===== src/rtl/usb_pkg.sv =====
// rtl/usb_pkg.sv - shared PIDs, token field positions and scheduler state encoding
// Purpose: constants and types common to usb_tx_scheduler and usb_ipg_timer.
// Ports: none (package).
package usb_pkg;

  localparam logic [7:0] PID_SETUP = 8'h2D;
  localparam logic [7:0] PID_OUT   = 8'hE1;
  localparam logic [7:0] PID_IN    = 8'h69;
  localparam logic [7:0] PID_DATA0 = 8'hC3;
  localparam logic [7:0] PID_DATA1 = 8'h4B;
  localparam logic [7:0] PID_ACK   = 8'hD2;
  localparam logic [7:0] PID_NAK   = 8'h5A;
  localparam logic [7:0] PID_STALL = 8'h1E;

  // ULPI TX CMD prefix for a PID byte
  localparam logic [7:0] ULPI_TX_CMD = 8'h40;

  // Token layout: {crc5, ep, addr, pid}
  localparam int TOK_PID_LSB  = 0;
  localparam int TOK_ADDR_LSB = 8;
  localparam int TOK_EP_LSB   = 15;
  localparam int TOK_CRC_LSB  = 19;
  localparam int TOK_W        = 24;

  localparam int TMR_W = 16;

  typedef enum logic [2:0] {
    IDLE,
    WAIT_DATA,
    TURN,
    SEND_HS,
    SEND_PID,
    SEND_DATA,
    WAIT_ACK
  } state_e;

  function automatic logic [7:0] pid_tx_cmd(input logic [7:0] pid);
    return ULPI_TX_CMD | {4'h0, pid[3:0]};
  endfunction

endpackage


===== src/rtl/usb_ipg_timer.sv =====
// rtl/usb_ipg_timer.sv - down-counter for turnaround and timeout intervals
// Purpose: loads a count on start and counts down to zero; expired while zero.
// Ports: clk, rst (sync, active-high), start_i (load strobe), load_i (count - 1),
//        expired_o (count has reached zero).
module usb_ipg_timer
  import usb_pkg::*;
#(
  parameter int W = TMR_W
) (
  input  logic         clk,
  input  logic         rst,
  input  logic         start_i,
  input  logic [W-1:0] load_i,
  output logic         expired_o
);

  logic [W-1:0] cnt_q;
  logic [W-1:0] cnt_d;

  always_comb begin
    cnt_d = cnt_q;
    if (start_i) begin
      cnt_d = load_i;
    end else if (cnt_q != '0) begin
      cnt_d = cnt_q - 1'b1;
    end
  end

  always_ff @(posedge clk) begin
    if (rst) begin
      cnt_q <= '0;
    end else begin
      cnt_q <= cnt_d;
    end
  end

  // Loading N-1 makes the owning state last exactly N cycles.
  assign expired_o = (cnt_q == '0);

endmodule


===== src/rtl/usb_tx_scheduler.sv =====
// rtl/usb_tx_scheduler.sv - USB device-side token/handshake/IN-data transmit scheduler
// Purpose: decodes tokens for this device, tracks data toggles for two endpoints,
//          and sequences handshake and IN data bytes to the ULPI transmitter.
// Ports: USB_CLKIN/RST clock and sync reset; token_i/token_strb_i token input;
//        rx_pid_i/rx_end_i/rx_fail_i received DATA packet; ack_strb_i host ACK;
//        dev_addr_i; ep_* endpoint flags/data; ep_sel_o/ep_rd_o endpoint access;
//        tx_data_o/tx_valid_o/tx_last_o/tx_ready_i transmit stream;
//        ep_done_o completion pulse; busy_o not-IDLE.
module usb_tx_scheduler
  import usb_pkg::*;
#(
  parameter int TURNAROUND_CYC = 8,
  parameter int TIMEOUT_CYC    = 100
) (
  input  logic             USB_CLKIN,
  input  logic             RST,
  input  logic [TOK_W-1:0] token_i,
  input  logic             token_strb_i,
  input  logic [7:0]       rx_pid_i,
  input  logic             rx_end_i,
  input  logic             rx_fail_i,
  input  logic             ack_strb_i,
  input  logic [6:0]       dev_addr_i,
  input  logic [1:0]       ep_stall_i,
  input  logic [1:0]       ep_out_full_i,
  input  logic [1:0]       ep_rdy_i,
  input  logic [1:0]       ep_zlp_i,
  output logic             ep_sel_o,
  output logic             ep_rd_o,
  input  logic [7:0]       ep_data_i,
  input  logic             ep_last_i,
  output logic [7:0]       tx_data_o,
  output logic             tx_valid_o,
  output logic             tx_last_o,
  input  logic             tx_ready_i,
  output logic [1:0]       ep_done_o,
  output logic             busy_o
);

  localparam logic [TMR_W-1:0] TURN_LOAD = TMR_W'(TURNAROUND_CYC - 1);
  localparam logic [TMR_W-1:0] TMO_LOAD  = TMR_W'(TIMEOUT_CYC - 1);

  state_e     state_q, state_d;
  logic       ep_q, ep_d;
  logic       setup_q, setup_d;   // current transaction began with SETUP
  logic       hs_q, hs_d;         // after TURN: send handshake rather than DATA PID
  logic [7:0] pid_q, pid_d;
  logic [1:0] out_tog_q, out_tog_d;
  logic [1:0] in_tog_q, in_tog_d;
  logic [1:0] ep_done_q, ep_done_d;

  logic             tmr_start;
  logic [TMR_W-1:0] tmr_load;
  logic             tmr_expired;

  logic [7:0] tok_pid;
  logic [6:0] tok_addr;
  logic [3:0] tok_ep;
  logic       tok_ok;
  logic       unused_tok_crc;

  assign tok_pid        = token_i[TOK_ADDR_LSB-1:TOK_PID_LSB];
  assign tok_addr       = token_i[TOK_EP_LSB-1:TOK_ADDR_LSB];
  assign tok_ep         = token_i[TOK_CRC_LSB-1:TOK_EP_LSB];
  assign unused_tok_crc = ^token_i[TOK_W-1:TOK_CRC_LSB];

  assign tok_ok = token_strb_i && (tok_addr == dev_addr_i) && (tok_ep < 4'd2) &&
                  ((tok_pid == PID_SETUP) || (tok_pid == PID_OUT) || (tok_pid == PID_IN));

  usb_ipg_timer #(.W(TMR_W)) u_timer (
    .clk       (USB_CLKIN),
    .rst       (RST),
    .start_i   (tmr_start),
    .load_i    (tmr_load),
    .expired_o (tmr_expired)
  );

  always_ff @(posedge USB_CLKIN) begin
    if (RST) begin
      state_q   <= IDLE;
      ep_q      <= 1'b0;
      setup_q   <= 1'b0;
      hs_q      <= 1'b0;
      pid_q     <= 8'h00;
      out_tog_q <= 2'b00;
      in_tog_q  <= 2'b00;
      ep_done_q <= 2'b00;
    end else begin
      state_q   <= state_d;
      ep_q      <= ep_d;
      setup_q   <= setup_d;
      hs_q      <= hs_d;
      pid_q     <= pid_d;
      out_tog_q <= out_tog_d;
      in_tog_q  <= in_tog_d;
      ep_done_q <= ep_done_d;
    end
  end

  always_comb begin
    state_d   = state_q;
    ep_d      = ep_q;
    setup_d   = setup_q;
    hs_d      = hs_q;
    pid_d     = pid_q;
    out_tog_d = out_tog_q;
    in_tog_d  = in_tog_q;
    ep_done_d = 2'b00;
    tmr_start = 1'b0;
    tmr_load  = TURN_LOAD;
    case (state_q)
      IDLE: begin
        if (tok_ok) begin
          ep_d      = tok_ep[0];
          setup_d   = (tok_pid == PID_SETUP);
          tmr_start = 1'b1;
          if (tok_pid == PID_IN) begin
            state_d = TURN;
            hs_d    = 1'b1;
            if (ep_stall_i[tok_ep[0]]) begin
              pid_d = PID_STALL;
            end else if (!ep_rdy_i[tok_ep[0]]) begin
              pid_d = PID_NAK;
            end else begin
              hs_d  = 1'b0;
              pid_d = in_tog_q[tok_ep[0]] ? PID_DATA1 : PID_DATA0;
            end
          end else begin
            state_d  = WAIT_DATA;
            tmr_load = TMO_LOAD;
            if (tok_pid == PID_SETUP) begin
              out_tog_d[0] = 1'b0;
              in_tog_d[0]  = 1'b0;
            end
          end
        end
      end
      WAIT_DATA: begin
        if (rx_fail_i) begin
          state_d = IDLE;
        end else if (rx_end_i) begin
          state_d   = TURN;
          hs_d      = 1'b1;
          tmr_start = 1'b1;
          if (!setup_q && ep_stall_i[ep_q]) begin
            pid_d = PID_STALL;
          end else if (!setup_q && ep_out_full_i[ep_q]) begin
            pid_d = PID_NAK;
          end else begin
            pid_d = PID_ACK;
            // A repeated (wrong-toggle) packet is ACKed but not consumed.
            if (rx_pid_i == (out_tog_q[ep_q] ? PID_DATA1 : PID_DATA0)) begin
              out_tog_d[ep_q] = ~out_tog_q[ep_q];
              ep_done_d[ep_q] = 1'b1;
            end
          end
        end else if (tmr_expired) begin
          state_d = IDLE;
        end
      end
      TURN: begin
        if (tmr_expired) begin
          state_d = hs_q ? SEND_HS : SEND_PID;
        end
      end
      SEND_HS: begin
        if (tx_ready_i) begin
          state_d = IDLE;
        end
      end
      SEND_PID: begin
        if (tx_ready_i) begin
          if (ep_zlp_i[ep_q]) begin
            state_d   = WAIT_ACK;
            tmr_start = 1'b1;
            tmr_load  = TMO_LOAD;
          end else begin
            state_d = SEND_DATA;
          end
        end
      end
      SEND_DATA: begin
        if (tx_ready_i && ep_last_i) begin
          state_d   = WAIT_ACK;
          tmr_start = 1'b1;
          tmr_load  = TMO_LOAD;
        end
      end
      WAIT_ACK: begin
        if (ack_strb_i) begin
          in_tog_d[ep_q]  = ~in_tog_q[ep_q];
          ep_done_d[ep_q] = 1'b1;
          state_d         = IDLE;
        end else if (tmr_expired) begin
          state_d = IDLE;
        end
      end
      default: state_d = IDLE;
    endcase
  end

  always_comb begin
    tx_valid_o = 1'b0;
    tx_last_o  = 1'b0;
    tx_data_o  = 8'h00;
    ep_rd_o    = 1'b0;
    case (state_q)
      SEND_HS: begin
        tx_valid_o = 1'b1;
        tx_last_o  = 1'b1;
        tx_data_o  = pid_tx_cmd(pid_q);
      end
      SEND_PID: begin
        tx_valid_o = 1'b1;
        tx_last_o  = ep_zlp_i[ep_q];
        tx_data_o  = pid_tx_cmd(pid_q);
      end
      SEND_DATA: begin
        tx_valid_o = 1'b1;
        tx_last_o  = ep_last_i;
        tx_data_o  = ep_data_i;
        ep_rd_o    = tx_ready_i;
      end
      default: begin
        tx_valid_o = 1'b0;
      end
    endcase
  end

  assign busy_o    = (state_q != IDLE);
  assign ep_sel_o  = ep_q;
  assign ep_done_o = ep_done_q;

endmodule


===== config.mk =====
export PLATFORM = ihp-sg13g2
export DESIGN_NAME = usb_tx_scheduler
export DESIGN_NICKNAME = d
export VERILOG_FILES = /design/src/rtl/usb_pkg.sv /design/src/rtl/usb_ipg_timer.sv /design/src/rtl/usb_tx_scheduler.sv
export SDC_FILE = /design/constraint.sdc
export NUM_CORES = 1
export LEC_CHECK = 0
export BUFFER_PORTS_ARGS = -buffer_cell sg13g2_buf_1
export CORE_MARGIN = 20
export CORE_UTILIZATION = 44
export DETAILED_ROUTE_END_ITERATION = 10
export PLACE_DENSITY_LB_ADDON = 0.1
export RECOVER_POWER = 100
export SYNTH_ARGS = -nofsm -noshare
export SYNTH_HDL_FRONTEND = slang
export SYNTH_SLANG_ARGS = --single-unit

===== constraint.sdc =====
create_clock -name USB_CLKIN -period 1.6 [get_ports USB_CLKIN]
set_input_delay 0.32 -clock USB_CLKIN [delete_from_list [all_inputs] [get_ports USB_CLKIN]]
set_output_delay 0.32 -clock USB_CLKIN [all_outputs]
set_load 0.02 [all_outputs]

==> qor.csv <==
metric,value,unit
R2R Path Start,u_timer.cnt_q[1],
DRT iter0 DRCs,110,
top post-synthesis cells by area,"dfrbpq_1 (39%), nor2_1 (4.9%), a21oi_1 (4.7%), xnor2_1 (4.7%), o21ai_1 (4.3%)",
ant diodes,0,
TritonCTS clock tree,built,
routability cong.,0.557,
mapped cell area,4020,um2
Setup Slack @ Placement,59.5,ps
CTS buffer count,9,
Worst Path Required,1700,ps
unrepaired setup endpoints after global routing,false,
die area,18400,um2
crit path max fanout,5,
1st-pass router iterations,4,
Layout Skew,3.01,ps
most frequent cell after synthesis,dfrbpq_1,
Hold Crit Class,reg2reg,
Gate Count Post-Synth,285,
# DRC,0,
fraction of layout cells with a size suffix above 1,0.0393,
most common library cells after synthesis,"dfrbpq_1 (32), nor2_1 (27), nand2_1 (23)",
Worst Setup End Kind,register,
initial antenna violation count,0,
f_max,0.684,GHz
PortBufs,72,
H-tree levels,3,
Tmin final,1460,ps
die span in x,136,um
status,completed,
relative slew slack,0.899,
Std-Cell Rows,24,
register bit total from synthesis,32,
CORE AREA,8620,um2
Clock Tree Buf Depth,2,
Hold Path Origin,u_timer.cnt_q[15],
Area growth syn-to-layout,22.9,%
Final Non-Filler Cells,407,
CTS Sinks,32,
Total Negative Setup Slacks,0,ps
pin count of the biggest net entering global routing,9,
share of the synthesized area in the top cell type,0.390,
final slew viol count,0,
via count,2214,
WL final,8610,um
Startpoint Class,register,
VDD IR max,3.74,mV
Setup WS post-layout,138,ps
DR WL/cell,21.2,um
Yosys cell types,33,
die span in y,136,um
max_cap viols,0,
setup violation total in the final timing report,0,
Overflow after GRT,0,
Tot GR Track Use,0.0682,
root buf cell,buf_4,
period utilization,0.914,
Hold Fails Final Rpt,0,
P per Cell Area,475,nW/um2
leakage power,242,nW
Critical Path AT,1560,ps
tap cell count,0,
top-level I/O count,78,
Final ANT Viol Nets,0,
Clock Pin Slew Worst Setup and Hold Paths,40,ps
first-pass GRT wire length,13900,um
critical path class,reg2reg,
Post-Syn Area per Cell,14.1,um2
Setup Buffers After CTS,0,
number of filler cells placed in the layout,521,
later-pin clock latency in the skew report,210,ps
via-per-instance ratio,5.44,
max-fanout violation count,0,
top cell type by total area after synthesis,dfrbpq_1,
Cell Count Post-Placement,398,
CP Launch Point,u_timer.cnt_q[1],
"Top FF cell, synth",dfrbpq_1,
Detail Placement HPWL,7360,um
"Seq/Total Area, Yosys",0.390,
Worst Tran Pin Value,254,ps
final core occ,0.572,
vias in the first global route,2250,
starting density of the core,0.466,
PnR Total Power,2.34,mW
Final nets,472,
YS warnings,1,
path summary, 6_finish.rpt:
path                       end  cells past startpoint  slack (ps)
max                 state_q[0]                      6         140
min          u_timer.cnt_q[15]                      2         290
max reg2reg         state_q[0]                      6         140
min reg2reg  u_timer.cnt_q[15]                      2         290
what timing repair did:
action / in CTS / in global routing
hold buffers: 0 / 0
setup endpoints to repair: 0 / 8
gates resized for setup: 0 / 5
placed cells by master (no fill, tap or decap), drive strengths merged:
cell type / count
a21o: 4
a21oi: 21
a221oi: 4
a22oi: 13
and2: 12
and3: 3
and4: 1
buf: 100
dfrbpq: 32
inv: 22
mux2: 6
nand2: 23
nand2b: 11
nand3: 8
nand3b: 4
nand4: 5
nor2: 28
nor2b: 16
nor3: 11
nor4: 10
o21ai: 19
or2: 1
or3: 3
or4: 2
tiehi: 32
xnor2: 13
xor2: 3
kinds of logic (layout without fill, tap and decap cells):
kind of cell,Yosys count,after routing,synth area share
simple gates,138,138,0.318
compound gates,61,61,0.153
flops,32,32,0.390
buf+inv,31,122,0.0524
xor+xnor,16,16,0.0578
mux,6,6,0.0271
other cells,1,32,0.00181
sequential cells by signal, summed over array words and instances, names as in the netlist:
signal / count
setup_q: 1
state_q: 3
out_tog_q: 2
u_timer.cnt_q: 16
pid_q: 4
hs_q: 1
in_tog_q: 2
ep_sel_o: 1
ep_done_o: 2
where the power goes:
group          internal [mW]  total [mW]  switching [mW]
clock network          0.205       0.382           0.176
logic                  0.300       0.610           0.310
registers               1.27        1.35          0.0770
worst max-delay path: stages, from the launching register on:
cell and delay, ps:
dfrbpq_1 220, or4_1 290, nor4_2 200, nand2b_1 230
a21o_1 180, nor4_1 140, nand2b_1 100
area by class of cell:
type                            instances  area, um2  area share
Multi-Input combinational cell        221       2220       0.450
Sequential cell                        32       1570       0.318
Timing Repair Buffer                   91        664       0.135
Tie cell                               32        232      0.0471
Clock buffer                            9        131      0.0265
Inverter                               22        120      0.0243
routing by layer:
| metal | GRT usage | wire, um |
|---|---|---|
| Metal2 | 0.174 | 4530 |
| Metal3 | 0.107 | 3940 |
| Metal4 | 0 | 149 |
| Metal5 | 0 | 0 |
through the flow:
step                      cell area, um2  hold WS, ps
after global placement              4810          281
after detailed placement            4810          281
after CTS                           4940          292
final                               4930          291
after global routing                4930          313
after floorplan                     4240          264
(Power assumes the default switching activity.)
